**config.mk**
```make
export PLATFORM = asap7
export DESIGN_NAME = ad_nios_interval_timer_ctrl_flat
export DESIGN_NICKNAME = d
export VERILOG_FILES = /design/src/rtl/ad_nios_interval_timer_ctrl_pkg.sv /design/src/rtl/ad_nios_interval_timer_ctrl_if.sv /design/src/rtl/ad_nios_interval_timer_ctrl_prescaler.sv /design/src/rtl/ad_nios_interval_timer_ctrl.sv /design/src/flat_wrapper.sv
export SDC_FILE = /design/constraint.sdc
export NUM_CORES = 1
export LEC_CHECK = 0
export BUFFER_PORTS_ARGS = -buffer_cell BUFx2_ASAP7_75t_R
export CELL_PAD_IN_SITES_DETAIL_PLACEMENT = 0
export CELL_PAD_IN_SITES_GLOBAL_PLACEMENT = 1
export CORE_AREA = 3 3 16.2 13.8
export CORNER = TC
export CTS_CLUSTER_DIAMETER = 5
export DETAILED_ROUTE_END_ITERATION = 10
export DIE_AREA = 0 0 19.2 16.8
export GPL_TIMING_DRIVEN = 0
export PLACE_DENSITY = 0.84
export SYNTH_ARGS = -nofsm -noshare
export SYNTH_HDL_FRONTEND = slang
export SYNTH_SLANG_ARGS = --single-unit
```
**constraint.sdc**
```tcl
# times in ps, capacitances in fF
create_clock -name clk -period 430 [get_ports clk]
set_clock_uncertainty 10 [all_clocks]
set_input_delay 129 -clock clk [delete_from_list [all_inputs] [get_ports clk]]
set_output_delay 129 -clock clk [all_outputs]
set_load 2 [all_outputs]
```
**src/rtl/ad_nios_interval_timer_ctrl_pkg.sv**
```systemverilog
// Shared constants for the Nios interval timer: register map, bit positions
// within STATUS/CONTROL, and the controller state encoding.
package ad_nios_timer_pkg;

    localparam logic [2:0] ADDR_STATUS   = 3'd0;
    localparam logic [2:0] ADDR_CONTROL  = 3'd1;
    localparam logic [2:0] ADDR_PERIOD   = 3'd2;
    localparam logic [2:0] ADDR_PRESCALE = 3'd3;
    localparam logic [2:0] ADDR_SNAPSHOT = 3'd4;

    localparam int STATUS_TO  = 0;
    localparam int STATUS_RUN = 1;

    localparam int CTRL_ITO   = 0;
    localparam int CTRL_CONT  = 1;
    localparam int CTRL_START = 2;
    localparam int CTRL_STOP  = 3;

    typedef enum logic {
        ST_IDLE = 1'b0,
        ST_RUN  = 1'b1
    } state_e;

endpackage

```
**src/rtl/ad_nios_interval_timer_ctrl_if.sv**
```systemverilog
// Nios peripheral slave bus: register select, strobes, write data and the
// registered read data returned by the peripheral.
interface ad_nios_interval_timer_ctrl_if #(
    parameter int WIDTH = 16
);
    logic [2:0]       address;
    logic             chipselect;
    logic             write;
    logic [WIDTH-1:0] writedata;
    logic             read;
    logic [WIDTH-1:0] readdata;

    modport master (
        output address, chipselect, write, writedata, read,
        input  readdata
    );

    modport slave (
        input  address, chipselect, write, writedata, read,
        output readdata
    );
endinterface

```
**src/rtl/ad_nios_interval_timer_ctrl_prescaler.sv**
```systemverilog
// Clock divider for the timer: emits one tick every (div+1) enabled clocks.
// A clear restarts the division so a freshly started interval is exact.
module ad_nios_timer_prescaler #(
    parameter int PRESCALE_W = 8
) (
    input  logic                  clk,
    input  logic                  reset,
    input  logic                  clr,
    input  logic                  en,
    input  logic [PRESCALE_W-1:0] div,
    output logic                  tick
);

    logic [PRESCALE_W-1:0] cnt_q;
    logic [PRESCALE_W-1:0] cnt_d;

    assign tick = en && (cnt_q == div);

    always_comb begin
        cnt_d = cnt_q;
        if (clr) begin
            cnt_d = '0;
        end else if (tick) begin
            cnt_d = '0;
        end else if (en) begin
            cnt_d = cnt_q + PRESCALE_W'(1);
        end
    end

    always_ff @(posedge clk) begin
        if (reset) begin
            cnt_q <= '0;
        end else begin
            cnt_q <= cnt_d;
        end
    end

endmodule

```
**src/rtl/ad_nios_interval_timer_ctrl.sv**
```systemverilog
// Interval timer controller: bus register file, IDLE/RUN sequencer and the
// down-counter with reload, timeout flag, expiry pulse and interrupt.
module ad_nios_interval_timer_ctrl
    import ad_nios_timer_pkg::*;
#(
    parameter int WIDTH      = 16,
    parameter int PRESCALE_W = 8
) (
    input  logic                         clk,
    input  logic                         reset,
    ad_nios_interval_timer_ctrl_if.slave bus,
    output logic                         irq,
    output logic                         timeout_pulse
);

    state_e                state_q, state_d;
    logic [WIDTH-1:0]      period_q, count_q, snapshot_q, readdata_q;
    logic [PRESCALE_W-1:0] prescale_q;
    logic                  ito_q, cont_q, to_q, pulse_q;

    logic             wr_en, rd_en, ctrl_wr, start_req, stop_req;
    logic             running, tick, expire, load_count, dec_count;
    logic [WIDTH-1:0] rd_mux;

    assign wr_en     = bus.chipselect && bus.write;
    assign rd_en     = bus.chipselect && bus.read;
    assign ctrl_wr   = wr_en && (bus.address == ADDR_CONTROL);
    assign start_req = ctrl_wr && bus.writedata[CTRL_START];
    assign stop_req  = ctrl_wr && bus.writedata[CTRL_STOP];
    assign running   = (state_q == ST_RUN);

    ad_nios_timer_prescaler #(
        .PRESCALE_W(PRESCALE_W)
    ) u_prescaler (
        .clk   (clk),
        .reset (reset),
        .clr   (start_req && !stop_req),
        .en    (running),
        .div   (prescale_q),
        .tick  (tick)
    );

    always_ff @(posedge clk) begin
        if (reset) begin
            state_q <= ST_IDLE;
        end else begin
            state_q <= state_d;
        end
    end

    // STOP outranks both START and a coincident expiry.
    always_comb begin
        state_d = state_q;
        case (state_q)
            ST_IDLE: if (start_req && !stop_req) state_d = ST_RUN;
            ST_RUN: begin
                if (stop_req)                state_d = ST_IDLE;
                else if (start_req)          state_d = ST_RUN;
                else if (expire && !cont_q)  state_d = ST_IDLE;
            end
            default: state_d = ST_IDLE;
        endcase
    end

    // A restart swallows any expiry landing on the same edge.
    always_comb begin
        expire     = running && tick && (count_q == '0) && !stop_req && !start_req;
        dec_count  = running && tick && (count_q != '0) && !stop_req && !start_req;
        load_count = (start_req && !stop_req) || expire;
    end

    always_ff @(posedge clk) begin
        if (reset) begin
            count_q <= '0;
        end else if (load_count) begin
            count_q <= period_q;
        end else if (dec_count) begin
            count_q <= count_q - WIDTH'(1);
        end
    end

    always_ff @(posedge clk) begin
        if (reset) begin
            period_q   <= '0;
            prescale_q <= '0;
            snapshot_q <= '0;
            ito_q      <= 1'b0;
            cont_q     <= 1'b0;
            to_q       <= 1'b0;
            pulse_q    <= 1'b0;
        end else begin
            pulse_q <= expire;
            if (expire) begin
                to_q <= 1'b1;
            end else if (wr_en && bus.address == ADDR_STATUS) begin
                to_q <= 1'b0;
            end
            if (ctrl_wr) begin
                ito_q  <= bus.writedata[CTRL_ITO];
                cont_q <= bus.writedata[CTRL_CONT];
            end
            if (wr_en && bus.address == ADDR_PERIOD)   period_q   <= bus.writedata;
            if (wr_en && bus.address == ADDR_PRESCALE) prescale_q <= bus.writedata[PRESCALE_W-1:0];
            if (wr_en && bus.address == ADDR_SNAPSHOT) snapshot_q <= count_q;
        end
    end

    always_comb begin
        rd_mux = '0;
        case (bus.address)
            ADDR_STATUS: begin
                rd_mux[STATUS_TO]  = to_q;
                rd_mux[STATUS_RUN] = running;
            end
            ADDR_CONTROL: begin
                rd_mux[CTRL_ITO]  = ito_q;
                rd_mux[CTRL_CONT] = cont_q;
            end
            ADDR_PERIOD:   rd_mux = period_q;
            ADDR_PRESCALE: rd_mux = WIDTH'(prescale_q);
            ADDR_SNAPSHOT: rd_mux = snapshot_q;
            default:       rd_mux = '0;
        endcase
    end

    always_ff @(posedge clk) begin
        if (reset) begin
            readdata_q <= '0;
        end else if (rd_en) begin
            readdata_q <= rd_mux;
        end
    end

    assign bus.readdata  = readdata_q;
    assign irq           = to_q && ito_q;
    assign timeout_pulse = pulse_q;

endmodule
```
**src/flat_wrapper.sv**
```systemverilog
// flat-port wrapper written by rule: the top's interface ports become plain ports
module ad_nios_interval_timer_ctrl_flat import ad_nios_timer_pkg::*;
#(
    parameter int WIDTH      = 16,
    parameter int PRESCALE_W = 8
)
  (clk, reset, irq, timeout_pulse, bus_address, bus_chipselect, bus_write, bus_writedata, bus_read, bus_readdata);
  ad_nios_interval_timer_ctrl_if #(.WIDTH(WIDTH)) bus_i ();
  input  logic clk;
  input  logic reset;
  output logic irq;
  output logic timeout_pulse;
  input wire logic [$bits(bus_i.address)-1:0] bus_address;
  input wire logic [$bits(bus_i.chipselect)-1:0] bus_chipselect;
  input wire logic [$bits(bus_i.write)-1:0] bus_write;
  input wire logic [$bits(bus_i.writedata)-1:0] bus_writedata;
  input wire logic [$bits(bus_i.read)-1:0] bus_read;
  output wire logic [$bits(bus_i.readdata)-1:0] bus_readdata;
  assign bus_i.address = bus_address;
  assign bus_i.chipselect = bus_chipselect;
  assign bus_i.write = bus_write;
  assign bus_i.writedata = bus_writedata;
  assign bus_i.read = bus_read;
  assign bus_readdata = bus_i.readdata;
  ad_nios_interval_timer_ctrl #(.WIDTH(WIDTH), .PRESCALE_W(PRESCALE_W)) u_core (.clk(clk), .reset(reset), .bus(bus_i), .irq(irq), .timeout_pulse(timeout_pulse));
endmodule
```
**asap7_excerpts/config.mk**
```make
# From asap7/config.mk (excerpt)
# The design's config.mk overrides what is set with ?=.
export DONT_USE_CELLS          = *x1p*_ASAP7* *xp*_ASAP7*
export DONT_USE_CELLS          += SDF* ICG*
export IO_PLACER_H             ?= M4
export IO_PLACER_V             ?= M5
export MIN_ROUTING_LAYER       ?= M2
export MIN_CLK_ROUTING_LAYER   ?= M4
export MAX_ROUTING_LAYER       ?= M7
```
**asap7_excerpts/tech.lef**
```lef
# From asap7/lef/asap7_tech_1x_201209.lef (excerpt)
LAYER M1
  TYPE ROUTING ;
  DIRECTION VERTICAL ;
  PITCH 0.036 ;
  WIDTH 0.018 ;
END M1
LAYER M2
  TYPE ROUTING ;
  DIRECTION HORIZONTAL ;
  WIDTH 0.018 ;
  PITCH 0.045 0.036 ;
END M2
LAYER M3
  TYPE ROUTING ;
  DIRECTION VERTICAL ;
  PITCH 0.036 ;
  WIDTH 0.018 ;
END M3
LAYER M4
  TYPE ROUTING ;
  DIRECTION HORIZONTAL ;
  PITCH 0.048 ;
  WIDTH 0.024 ;
END M4
LAYER M5
  TYPE ROUTING ;
  DIRECTION VERTICAL ;
  PITCH 0.048 ;
  WIDTH 0.024 ;
END M5
LAYER M6
  TYPE ROUTING ;
  DIRECTION HORIZONTAL ;
  PITCH 0.064 ;
  WIDTH 0.032 ;
END M6
LAYER M7
  TYPE ROUTING ;
  DIRECTION VERTICAL ;
  PITCH 0.064 ;
  WIDTH 0.032 ;
  TYPE ROUTING ;
  DIRECTION VERTICAL ;
END M7
# From asap7/lef/asap7sc7p5t_28_R_1x_220121a.lef (excerpt)
SITE asap7sc7p5t
  CLASS CORE ;
  SIZE 0.054 BY 0.270 ;
END asap7sc7p5t
```
**asap7_excerpts/setRC.tcl**
```tcl
# From asap7/setRC.tcl (excerpt)
# kohm/um and fF/um, for estimates until the routed wires are extracted.
set_layer_rc -layer M2 -resistance 4.62311E-02 -capacitance 1.84542E-01
set_layer_rc -layer M3 -resistance 3.63251E-02 -capacitance 1.53955E-01
set_layer_rc -layer M4 -resistance 2.03083E-02 -capacitance 1.89434E-01
set_layer_rc -layer M5 -resistance 1.93005E-02 -capacitance 1.71593E-01
set_layer_rc -layer M6 -resistance 1.18619E-02 -capacitance 1.76146E-01
set_layer_rc -layer M7 -resistance 1.25311E-02 -capacitance 1.47030E-01
set_wire_rc -signal -resistance 3.23151E-02 -capacitance 1.73323E-01
set_wire_rc -clock -resistance 5.13971E-02 -capacitance 1.44549E-01
```
**asap7_excerpts/cells.lib**
```liberty
/* Excerpt of the cell library that the flow read, with its values unchanged. It holds, for a
   selection of cell families, the type with the most total area after synthesis of run 1. Some
   cells of the worst setup path after synthesis of run 1 are included. Delay tables are given for
   some arcs of that path, cut to the rows and columns near its slews and loads. Units and nominal
   conditions, the same in each file, are given once. Everything else is left out. */
/* asap7/lib/NLDM/asap7sc7p5t_INVBUF_RVT_TT_nldm_220122.lib.gz */
library (asap7sc7p5t_INVBUF_RVT_TT_nldm_211120) {
  delay_model : table_lookup;
  capacitive_load_unit (1,ff);
  leakage_power_unit : "1pW";
  time_unit : "1ps";
  voltage_unit : "1V";
  nom_temperature : 25;
  nom_voltage : 0.7;
  operating_conditions (PVT_0P7V_25C) {
    process : 1;
    temperature : 25;
    voltage : 0.7;
  }
  lu_table_template (delay_template_7x7_x1) {
    variable_1 : input_net_transition;
    variable_2 : total_output_net_capacitance;
  }
  cell (BUFx2_ASAP7_75t_R) {
    area : 0.0729;
    pin (Y) {
      direction : output;
      function : "A";
      max_capacitance : 92.16;
      timing () {
        related_pin : "A";
        timing_sense : positive_unate;
        timing_type : combinational;
        cell_rise (delay_template_7x7_x1) {
          index_1 ("20, 40");
          index_2 ("2.88, 5.76, 11.52");
          values ( \
            "25.515, 31.5351, 43.0399", \
            "31.04, 37.1229, 48.6769" \
          );
        }
      }
    }
    pin (A) {
      direction : input;
      capacitance : 0.534279;
    }
  }
  cell (BUFx3_ASAP7_75t_R) {
    area : 0.08748;
    pin (Y) {
      direction : output;
      function : "A";
      max_capacitance : 92.16;
      timing () {
        related_pin : "A";
        timing_sense : positive_unate;
        timing_type : combinational;
        cell_rise (delay_template_7x7_x1) {
          index_1 ("20, 40, 80, 160");
          index_2 ("2.88, 5.76");
          values ( \
            "22.7706, 26.961", \
            "28.069, 32.3295", \
            "35.2581, 39.5581", \
            "44.8229, 49.3642" \
          );
        }
      }
    }
    pin (A) {
      direction : input;
      capacitance : 0.62959;
    }
  }
}
/* asap7/lib/NLDM/asap7sc7p5t_OA_RVT_TT_nldm_211120.lib.gz */
library (asap7sc7p5t_OA_RVT_TT_nldm_211120) {
  lu_table_template (delay_template_7x7_x1) {
    variable_1 : input_net_transition;
    variable_2 : total_output_net_capacitance;
  }
  cell (OA211x2_ASAP7_75t_R) {
    area : 0.11664;
    leakage_power () {
      value : 158.446;
    }
    pin (Y) {
      direction : output;
      function : "(A1 * B * C) + (A2 * B * C)";
      max_capacitance : 92.16;
    }
    pin (A1) {
      direction : input;
      capacitance : 0.488092;
    }
    pin (A2) {
      direction : input;
      capacitance : 0.516908;
    }
    pin (B) {
      direction : input;
      capacitance : 0.393812;
    }
    pin (C) {
      direction : input;
      capacitance : 0.404454;
    }
  }
  cell (OA21x2_ASAP7_75t_R) {
    area : 0.10206;
    pin (Y) {
      direction : output;
      function : "(A1 * B) + (A2 * B)";
      max_capacitance : 92.16;
      timing () {
        related_pin : "A1";
        timing_sense : positive_unate;
        timing_type : combinational;
        cell_rise (delay_template_7x7_x1) {
          index_1 ("5, 10, 20");
          index_2 ("1.44, 2.88");
          values ( \
            "21.0349, 24.7127", \
            "22.5516, 26.2269", \
            "25.8528, 29.4723" \
          );
        }
      }
    }
    pin (A1) {
      direction : input;
      capacitance : 0.554684;
    }
    pin (A2) {
      direction : input;
      capacitance : 0.584891;
    }
    pin (B) {
      direction : input;
      capacitance : 0.572654;
    }
  }
}
/* asap7/lib/NLDM/asap7sc7p5t_SEQ_RVT_TT_nldm_220123.lib */
library (asap7sc7p5t_SEQ_RVT_TT_nldm_220123) {
  cell (DFFHQNx1_ASAP7_75t_R) {
    area : 0.2916;
    leakage_power () {
      value : 229.737;
    }
    pin (QN) {
      direction : output;
      function : "IQN";
      max_capacitance : 46.08;
    }
    pin (CLK) {
      direction : input;
      capacitance : 0.474736;
    }
    pin (D) {
      direction : input;
      capacitance : 0.558822;
    }
    ff (IQN,IQNN) {
      clocked_on : "CLK";
      next_state : "!D";
    }
  }
}
/* asap7/lib/NLDM/asap7sc7p5t_SIMPLE_RVT_TT_nldm_211120.lib.gz */
library (asap7sc7p5t_SIMPLE_RVT_TT_nldm_211120) {
  lu_table_template (delay_template_7x7_x1) {
    variable_1 : input_net_transition;
    variable_2 : total_output_net_capacitance;
  }
  cell (AND2x2_ASAP7_75t_R) {
    area : 0.08748;
    pin (Y) {
      direction : output;
      function : "(A * B)";
      max_capacitance : 92.16;
      timing () {
        related_pin : "B";
        timing_sense : positive_unate;
        timing_type : combinational;
        cell_rise (delay_template_7x7_x1) {
          index_1 ("40, 80");
          index_2 ("1.44, 2.88");
          values ( \
            "29.1856, 32.8519", \
            "35.9253, 39.6315" \
          );
        }
      }
    }
    pin (A) {
      direction : input;
      capacitance : 0.483326;
    }
    pin (B) {
      direction : input;
      capacitance : 0.526322;
    }
  }
  cell (NAND2x1_ASAP7_75t_R) {
    area : 0.08748;
    leakage_power () {
      value : 91.2355;
    }
    pin (Y) {
      direction : output;
      function : "(!A) + (!B)";
      max_capacitance : 46.08;
      timing () {
        related_pin : "A";
        timing_sense : negative_unate;
        timing_type : combinational;
        cell_fall (delay_template_7x7_x1) {
          index_1 ("5, 10");
          index_2 ("2.88, 5.76");
          values ( \
            "13.7298, 21.9732", \
            "15.108, 23.3538" \
          );
        }
      }
    }
    pin (A) {
      direction : input;
      capacitance : 0.990183;
    }
    pin (B) {
      direction : input;
      capacitance : 0.990331;
    }
  }
  cell (NOR2x1_ASAP7_75t_R) {
    area : 0.08748;
    pin (Y) {
      direction : output;
      function : "(!A * !B)";
      max_capacitance : 46.08;
      timing () {
        related_pin : "B";
        timing_sense : negative_unate;
        timing_type : combinational;
        cell_rise (delay_template_7x7_x1) {
          index_1 ("10, 20, 40, 80");
          index_2 ("2.88, 5.76, 11.52");
          values ( \
            "18.3724, 29.6078, 52.0548", \
            "21.623, 32.8967, 55.2697", \
            "27.8606, 39.4473, 61.8779", \
            "36.3008, 51.8688, 75.5422" \
          );
        }
      }
    }
    pin (A) {
      direction : input;
      capacitance : 1.00136;
    }
    pin (B) {
      direction : input;
      capacitance : 1.01718;
    }
  }
  cell (OR5x1_ASAP7_75t_R) {
    area : 0.11664;
    pin (Y) {
      direction : output;
      function : "(A) + (B) + (C) + (D) + (E)";
      max_capacitance : 46.08;
      timing () {
        related_pin : "E";
        timing_sense : positive_unate;
        timing_type : combinational;
        cell_fall (delay_template_7x7_x1) {
          index_1 ("10, 20, 40, 80");
          index_2 ("0.72, 1.44, 2.88, 5.76");
          values ( \
            "46.5301, 51.051, 58.3369, 70.1981", \
            "48.4148, 52.9409, 60.2208, 72.0801", \
            "51.6454, 56.1852, 63.4548, 75.3126", \
            "56.4926, 61.1164, 68.4875, 80.4544" \
          );
        }
      }
    }
    pin (A) {
      direction : input;
      capacitance : 0.516661;
    }
    pin (B) {
      direction : input;
      capacitance : 0.469667;
    }
    pin (C) {
      direction : input;
      capacitance : 0.468006;
    }
    pin (D) {
      direction : input;
      capacitance : 0.468636;
    }
    pin (E) {
      direction : input;
      capacitance : 0.505944;
    }
  }
}
```
; The excerpt's cells in the synthesized netlist of run 1
[synth_cell_usage]
columns = lib_cell, n, total_area_um2
row1 = DFFHQNx1, 85, 24.786
row2 = OA211x2, 56, 6.532
row3 = NAND2x1, 68, 5.949
row4 = OA21x2, 31, 3.164
row5 = BUFx2, 30, 2.187
row6 = AND2x2, 10, 0.875
row7 = NOR2x1, 5, 0.437
row8 = BUFx3, 3, 0.262
row9 = OR5x1, 2, 0.233
row10 = types not in the excerpt (32), 212, 21.418
row11 = all cells, 502, 65.843

; Slew, load and delay along the worst setup path after synthesis of run 1
; Ideal clock, no wire load.
[synth_launch]
kind = input port to flip-flop
input_arrival_ps = 129.0
[synth_arcs]
columns = lib_cell, pins, edge_in_out, in_slew_ps, load_cap_fF, arc_delay_ps
row1 = NAND2x1, A -> Y, rise -> fall, 0.0, 3.15, 13.1
row2 = OR5x1, E -> Y, fall -> fall, 22.3, 1.64, 54.4
row3 = NOR2x1, B -> Y, fall -> rise, 23.1, 4.09, 27.4
row4 = BUFx3, A -> Y, rise -> rise, 41.0, 5.60, 32.3
row5 = BUFx2, A -> Y, rise -> rise, 21.2, 10.29, 40.9
row6 = AND2x2, B -> Y, rise -> rise, 48.5, 0.55, 28.3
row7 = OA21x2, A1 -> Y, rise -> rise, 9.3, 0.56, 20.1
[synth_capture]
t_arrival_ps = 345.5
required_time_ps = 402.1
setup_slack_ps = 56.7

==> impl_metrics.toml, run 1 <==
[cells_and_area]
utilization_pct = 52.4
nets = 578
fill_cells = 729
stdcell_area_um2 = 72.7
regArea_um2 = 24.8
diodes = 0
layout-drive-gt1-share_pct = 41.6
multi_input_area_um2 = 35.7
areaGrowthSynthToFinish_pct = 10.4

[power_and_ir_drop]
power_frac_clock_pct = 30.5
p_int_mw = 0.332
p_comb_share_pct = 16.2
switching_share_pct = 28.0
pwr-share-seq_pct = 53.2
power_density_mw_per_mm2 = 6350
p_leak_nw = 70.8
irDropWorstVdd_v = 0.00215
switchingPower_mw = 0.129

[global_routing]
grt_usage_pct = 5.85
grt_max_degree = 15
m3_usage_pct = 9.88
grt_util_m2_pct = 14.5
grt-busiest-layer = "M2"
overflow = 0
grt_pass1_vias = 4379
grt_pass1_wl_um = 2420
m4_usage_pct = 2.99

[placed_design]
dpl.hpwl_um = 1210
place_area_um2 = 71.1
place_congestion = 0.576
io_buffers = 41
place_ws_ps = -0.436

[die]
num_rows = 39
design.core.area_um2 = 139
ios = 42
die_x_um = 19.2
die_area_um2 = 323
start_util_pct = 47.5
die_h_um = 16.8

[setup_path]
critPathMaxStageDelay_ps = 56
worstPathCellList = "BUFx2 -> NAND2x1 -> OR5x1 -> NOR2x1 -> BUFx3 -> BUFx2 -> AND2x2 -> OA21x2"
worst-path-max-fanout = 10
worstPathArrival_ps = 404
r2r_slack_ps = 72
cpMostUsedCell = "BUFx2"
crit_required_ps = 472
startpoint_type = "primary input"
slowest_stage = "OR5x1"
worst-setup-path-type = "primary input to register"
critPathCaptureType = "register"

[logic_synthesis]
syn-num-nets = 526
yosys_warnings = 1
ys_ff_latch = 85
netlist-cell-type-count = 41
syn_area_um2 = 65.8
synthArstFlopShare_pct = 0
syn_inst = 502
seq_area_frac_synth_pct = 37.6
synthFlopType = "DFFHQNx1"
synth.avg_cell_area_um2 = 0.131

[route]
drc = 0
wirelength_um = 1560
postRouteAntennaNets = 0
vias_per_cell = 7.93
drt_iter0_markers = 156
num_vias = 5044
wl_per_cell_um = 2.45
first_pass_iters = 4

[clocking]
htreeDepth = 3
cts-root-buf = "BUFx4"
cts_hold_buf = 0
post-cts-setup-buffer-count = 0
clk_path_buf_depth = 2
clkSinkCount = 85
insertion_delay_ps = 67
cts_resized = 0
numCtsBuffers = 9
clk_pin_slew_ps = 26
cts_tree = "done"

[timing]
layout_min_cycle_time_ps = 362
slew_headroom_pct = 69.9
setup_viol = 0
slew_violations = 0
fin_setup_tns_ps = 0
setup_slack_ps = 68.1
rsz0062_at_grt = "false"
hold_viol = 0
worst_slew_pin_slew_ps = 96.2
fmax_mhz = 2760
layout_worst_path_cycle_share_pct = 84.2

[outcome]
outcome = "finished, final reports clean"

[worst_hold_path]
worst_hold_path_type = "register to register"

[run]
maxCapViolations = 0
kinds of logic (layout without fill, tap and decap cells):
| kind of cell | Yosys count | count (layout) | share of synthesized area, % |
|---|---|---|---|
| DFF | 85 | 85 | 37.6 |
| AOI/OAI and AO/OA | 164 | 164 | 31.1 |
| buffers and inverters | 93 | 149 | 8.13 |
| and+or+nand+nor | 153 | 153 | 21.4 |
| xor gates and xnor gates | 7 | 7 | 1.71 |
stage by stage:
stage | power, mW | cells | hold slack, ps
after CTS | 0.462 | 636 | 49.2
after floorplan | 0.314 | 502 | 46.4
after global routing | 0.474 | 636 | 52.9
after detailed placement | 0.330 | 621 | 48.6
after global placement | 0.330 | 621 | 48.9
final | 0.461 | 636 | 48.4
synthesized netlist by cell type (all sizes together) (6+ instances only):
cell type,number,share of area (%)
AND2,11,1.6
AND3,13,1.7
AND4,16,2.5
AO21,11,1.5
AO22,6,1.2
BUF,36,4.3
DFFHQN,85,38
INV,57,3.8
NAND2,68,9.0
OA21,31,4.8
OA211,56,9.9
OA222,9,2.4
OAI21,12,2.1
OAI22,9,2.0
OR2,10,1.3
OR3,19,2.5
final cells by class:
cell class                 instances  area share, %
sequential                        85           34.1
multi-input combinational        324           49.1
tap                               78           3.13
clock inverter                     4          0.542
timing repair buffer              41           4.11
clock buffer                      11           1.64
buffer                            36           3.93
inverter                          57           3.43
final timing paths:
check / start / end / depth (start not counted)
setup / recovery: bus_chipselect / u_core.running / 8
hold / removal: u_core.bus.readdata[0] / u_core.bus.readdata[0] / 1
setup reg to reg: u_core.u_prescaler.cnt_q[0] / u_core.count_q[12] / 7
hold reg to reg: u_core.bus.readdata[0] / u_core.bus.readdata[0] / 1
worst max-delay path, delay by kind of cell:
kind | cells | cell delay (ps)
AO/OA/AOI/OAI | 1 | 20
AND/OR/NAND/NOR | 4 | 144
buffers and inverters | 3 | 106
state kept, by name (all words and copies together), names as in the netlist, 8 cells and up:
| signal | cells |
|---|---|
| u_core.bus.readdata | 16 |
| u_core.count_q | 16 |
| u_core.period_q | 16 |
| u_core.prescale_q | 8 |
| u_core.snapshot_q | 16 |
| u_core.u_prescaler.cnt_q | 8 |
power by group through the flow:
stage / Combinational (mW) / Clock [mW] / Sequential [mW]
3_3_place_gp: 0.0738 / 0 / 0.256
4_1_cts: 0.0747 / 0.142 / 0.246
3_5_place_dp: 0.0744 / 0 / 0.256
5_1_grt: 0.0786 / 0.149 / 0.246
6_report: 0.0748 / 0.141 / 0.246
2_1_floorplan: 0.0589 / 0 / 0.255
layer usage:
| layer | wire length (um) | share of wire, % |
|---|---|---|
| M4 | 219 | 14 |
| M6 | 0 | 0 |
| M5 | 41 | 2.6 |
| M2 | 653 | 42 |
| M7 | 0 | 0 |
| M3 | 647 | 41 |
cell usage in the layout (no fill, tap or decap), types with 3 or more instances in the layout:
cell      count
DFFHQNx1     85
BUFx2        72
NAND2x1      68
INVx1        57
OA211x2      56
OA21x2       31
OR3x1        18
AND4x1       15
AND3x1       13
OAI21x1      12
AO21x1       11
OR2x2        10
AND2x2       10
OA222x2       9
OAI22x1       9
BUFx4         9
AO22x1        6
NOR2x1        5
XOR2x2        5
AOI21x1       5
AO32x1        5
AND5x1        4
OA31x2        4
BUFx3         3
AO222x2       3
AO221x1       3
AOI211x1      3
Note: power is estimated with default switching activity, not from simulation.
==> run 2, diff against run 1 <==
Settings changed: CORE_AREA 3 3 16.2 13.8 to 3 3 17 14.4, DIE_AREA 0 0 19.2 16.8 to 0 0 20 17.4, PLACE_DENSITY 0.84 to 0.79.
Clock period 430 ps to 300 ps, I/O delays scaled along.
==> run 2 against run 1 <==
Compared with the run above: the run now ends with negative setup slack unresolved; critical path depth down 1; final cell count increased by 5.5%; global-route usage is 0.22 points lower; core utilization fell by 2.2 points; clock-buffer cell count grew 1; worst hold slack got worse by 6.7 ps; combinational power up 56%; via count increased by 2.6%; critical endpoint is now u_core.count_q[1]; largest cell class unchanged.
==> impl_metrics.toml, run 2 (synthesis gave the netlist of run 1 again) <==
[outcome]
outcome = "finished with violations"
violations = "negative setup slack"

[route]
drt_iter0_markers = 118
wl_per_cell_um = 2.49
vias_per_cell = 7.71
postRouteAntennaNets = 0
num_vias = 5173
drc = 0
first_pass_iters = 4
wirelength_um = 1670

[timing]
hold_viol = 0
rsz0062_at_grt = "true"
worst_hold_slack_ps = 41.7
slew_violations = 0
slew_headroom_pct = 71.4
layout_min_cycle_time_ps = 333
fmax_mhz = 3000
layout_worst_path_cycle_share_pct = 111
setup_viol = 17
fin_setup_tns_ps = -435
setup_slack_ps = -33.5
worst_slew_pin_slew_ps = 91.5

[global_routing]
grt_usage_pct = 5.63
overflow = 0
grt_pass1_vias = 4530
grt_pass1_wl_um = 2490
grt_max_degree = 15

[power_and_ir_drop]
switching_share_pct = 27.0
p_leak_nw = 80.5
p_int_mw = 0.513
power_density_mw_per_mm2 = 9080
irDropWorstVdd_v = 0.00317
power_frac_clock_pct = 33.4
switchingPower_mw = 0.190
p_comb_share_pct = 16.6
pwr-share-seq_pct = 50.0

[die]
start_util_pct = 42.7
ios = 42
die_area_um2 = 348
die_x_um = 20
die_h_um = 17.4
num_rows = 41
design.core.area_um2 = 154

[clocking]
numCtsBuffers = 9
cts-root-buf = "BUFx4"
cts_tree = "done"
clkSinkCount = 85
insertion_delay_ps = 67
clk_pin_slew_ps = 28
htreeDepth = 3
clk_path_buf_depth = 2

[setup_path]
worstPathArrival_ps = 387
startpoint_type = "register"
critPathCaptureType = "register"
crit_required_ps = 353
worst-path-max-fanout = 5
worst-setup-path-type = "register to register"

[cells_and_area]
layout_common_cells = "DFFHQNx1 (83), NAND2x1 (67), BUFx2 (66)"
layout-drive-gt1-share_pct = 47.0
areaGrowthSynthToFinish_pct = 17.6
finalNonFillerCells = 671
diodes = 0
nets = 609
utilization_pct = 50.2
layout_commonest_cell = "DFFHQNx1"

[run]
maxCapViolations = 0

[placed_design]
place_congestion = 0.568
dp.cells = 625
io_buffers = 41
dpl.hpwl_um = 1250
place_ws_ps = -75.0

[worst_hold_path]
worst_hold_path_type = "primary input to register"
[run 2: cell count changes in the layout (fill, tap and decap cells not counted), sizes merged]
cell     before  now
BUF          88  120
CKINVDC       0    1
INV          61   59
[run 2: metal layers]
metal  track usage, %  vias to the layer above  wire (um)
M2               13.8                     2799        723
M6                  0                        0          0
M4               3.13                       22        226
M3               9.49                      374        692
M5               1.07                        0         27
M7                  0                        -          0
M1                  -                     1978          -
[run 2: path summary, 6_finish.rpt]
kind                          startpoint                endpoint  slack (ps)  depth (start not counted)
max reg2reg  u_core.u_prescaler.cnt_q[3]       u_core.count_q[1]         -33                          7
min                    bus_writedata[11]     u_core.period_q[11]          42                          2
max          u_core.u_prescaler.cnt_q[3]       u_core.count_q[1]         -33                          7
min reg2reg       u_core.bus.readdata[1]  u_core.bus.readdata[1]          48                          1
[run 2: critical path, cell delays in order (launching register included)]
cell,delay (ps)
DFFHQNx1,64
XOR2x2,34
AO221x1,31
OR4x1,48
BUFx6f,29
OR3x2,44
AND2x4,27
AO222x2,42
[run 2: stage by stage]
stage	total power [mW]	instance area (um^2)
after floorplan	0.452	66.4
after global placement	0.475	71.8
after detailed placement	0.476	71.8
after CTS	0.702	76.7
after global routing	0.720	77.4
final	0.703	77.4
[run 2: power groups by stage]
stage	logic (mW)	clock network, mW	registers, mW
floorplan	0.0860	0	0.365
global placement	0.108	0	0.367
detailed placement	0.109	0	0.367
CTS	0.115	0.235	0.352
global route	0.122	0.246	0.352
finish	0.117	0.234	0.352
[run 2: what timing repair did]
item,in CTS,in global routing
hold buffers,0,0
setup endpoints to repair,19,26
resized for setup,12,4
cloned,0,1
pin swaps,5,3
setup buffers,25,5
[run 2: cell type report]
type | instances | area [um^2]
fillers | 808 | 76.8
flip-flops and latches | 85 | 24.8
inverters | 57 | 2.58
multi-input cells | 324 | 36.3
well taps | 82 | 2.39
repair buffers | 72 | 5.95
clock inverters | 3 | 0.496
plain buffers | 36 | 3.22
clock buffers | 12 | 1.63
==> run 3, diff against run 2 <==
Settings changed: PLACE_DENSITY 0.79 to unset, PLACE_DENSITY_LB_ADDON set to 0.15, REMOVE_ABC_BUFFERS set to 1.
==> run 3 against run 2 <==
Compared with the run above: the flow still finishes with violations (negative setup slack); die area is the same; critical endpoint unchanged; clock-buffer cell count grew 2; sequential power is essentially flat; core utilization shrank 1.6 points; final cell count shrank 3.7%; cell area shrank 3.1%; register-to-register slack gained 4 ps; sequential share of layout area grew 1.1 points; combinational power shrank 4%; setup slack gained 4.4 ps; non-clock buffer count shrank 26.
==> impl_metrics.toml, run 3 (synthesis gave the netlist of run 1 again) <==
[timing]
layout_worst_path_cycle_share_pct = 110
layout_min_cycle_time_ps = 329
worst_slew_pin_slew_ps = 107
setup_viol = 17
fin_setup_tns_ps = -367
slew_violations = 0
setup_slack_ps = -29.0
fmax_mhz = 3040
hold_viol = 0
rsz0062_at_grt = "true"
slew_headroom_pct = 66.6

[route]
vias_per_cell = 7.87
drt_iter0_markers = 173
num_vias = 5086
postRouteAntennaNets = 0
wl_per_cell_um = 2.46
first_pass_iters = 3
drc = 0
wirelength_um = 1590

[power_and_ir_drop]
p_leak_nw = 77.3
power_density_mw_per_mm2 = 8710
p_comb_share_pct = 17.2
power_mw = 0.653
switchingPower_mw = 0.175
power_frac_clock_pct = 28.9
irDropWorstVdd_v = 0.00320
p_int_mw = 0.478
pwr-share-seq_pct = 53.9
switching_share_pct = 26.8

[cells_and_area]
layout_commonest_cell = "DFFHQNx1"
areaGrowthSynthToFinish_pct = 13.9
layout-drive-gt1-share_pct = 45.0
regArea_um2 = 24.8
diodes = 0
multi_input_area_um2 = 36.5
fill_cells = 834
nets = 584
layout_common_cells = "DFFHQNx1 (81), NAND2x1 (68), INVx1 (56), OA211x2 (56), BUFx2 (44)"

[worst_hold_path]
worst_hold_path_type = "primary input to register"

[outcome]
violations = "negative setup slack"
outcome = "finished with violations"

[clocking]
clk_pin_slew_ps = 25
cts-root-buf = "BUFx4"
htreeDepth = 3
numCtsBuffers = 9
cts_tree = "done"
clkSinkCount = 85
cts_hold_buf = 0
insertion_delay_ps = 66
clk_path_buf_depth = 2

[die]
die_area_um2 = 348
start_util_pct = 42.7
ios = 42
num_rows = 41
die_h_um = 17.4
die_x_um = 20
design.core.area_um2 = 154

[setup_path]
crit_required_ps = 344
critPathCaptureType = "register"
worst-path-max-fanout = 8
worst-setup-path-type = "register to register"
worstPathArrival_ps = 373
startpoint_type = "register"

[global_routing]
grt_max_degree = 45
grt_pass1_wl_um = 2400
grt_usage_pct = 5.37
overflow = 0
grt_pass1_vias = 4403

[placed_design]
io_buffers = 41
place_congestion = 0.536
dpl.hpwl_um = 1040

[run]
maxCapViolations = 0
==> run 3: cell types whose count changed in the layout (fill, tap and decap cells not counted), moves of 3 or more <==
cell | before | now
INVx2 | 6 | 1
INVx1 | 51 | 56
BUFx2 | 66 | 44
BUFx6f | 8 | 5
OR2x2 | 10 | 7
==> run 3: worst max-delay path: stages, from the launching register on <==
cell      delay, ps
DFFHQNx1         66
OR2x2            31
AO221x1          30
OR4x2            60
AOI21x1          22
BUFx6f           25
AND2x2           34
AO222x2          35
==> run 3: per-layer routing <==
layer / routed length [um] / global-route usage, % / up-vias
M1: - / - / 1929
M2: 719 / 13.7 / 2806
M3: 665 / 8.92 / 322
M4: 152 / 2.07 / 29
M5: 52 / 1.53 / 0
M6: 0 / 0 / 0
M7: 0 / 0 / -
==> run 3: repair_timing <==
| item | in CTS | in global routing |
|---|---|---|
| pin swaps | 11 | 0 |
| setup endpoints to repair | 59 | 20 |
| resized for setup | 20 | 3 |
| cloned | 1 | 0 |
| setup buffers | 26 | 14 |
==> run 3: through the flow <==
stage	setup WS (ps)	cell area (um^2)	util, %	instances	hold slack, ps
after floorplan	-108	63.0	-	466	45.8
after global placement	-190	68.4	44.3	589	48.4
after detailed placement	-178	68.7	44.5	590	48.6
after CTS	-26.0	73.6	47.7	632	40.6
after global routing	-34.3	75.0	48.6	646	37.6
final	-29.0	75.0	48.6	646	43.6
==> run 3: layout make-up <==
type,instances,share of cell area (%)
clock buffer,14,1.83
clock inverter,1,0.0972
inverter,57,3.34
multi-input combinational,325,48.7
sequential,85,33.1
tap,82,3.19
timing repair buffer,82,9.70
==> run 3: power groups by stage <==
| stage | sequential [mW] | clock, mW | combinational (mW) |
|---|---|---|---|
| 6_report | 0.352 | 0.189 | 0.112 |
| 5_1_grt | 0.352 | 0.203 | 0.118 |
| 4_1_cts | 0.352 | 0.192 | 0.110 |
| 3_5_place_dp | 0.367 | 0 | 0.104 |
| 3_3_place_gp | 0.367 | 0 | 0.103 |
| 2_1_floorplan | 0.366 | 0 | 0.0789 |
==> run 3: worst paths after layout <==
kind	to	cells after the start	slack, ps	from
max	u_core.count_q[1]	7	-29	u_core.u_prescaler.cnt_q[2]
min	u_core.period_q[12]	2	44	bus_writedata[12]
max reg2reg	u_core.count_q[1]	7	-29	u_core.u_prescaler.cnt_q[2]
min reg2reg	u_core.bus.readdata[0]	1	49	u_core.bus.readdata[0]
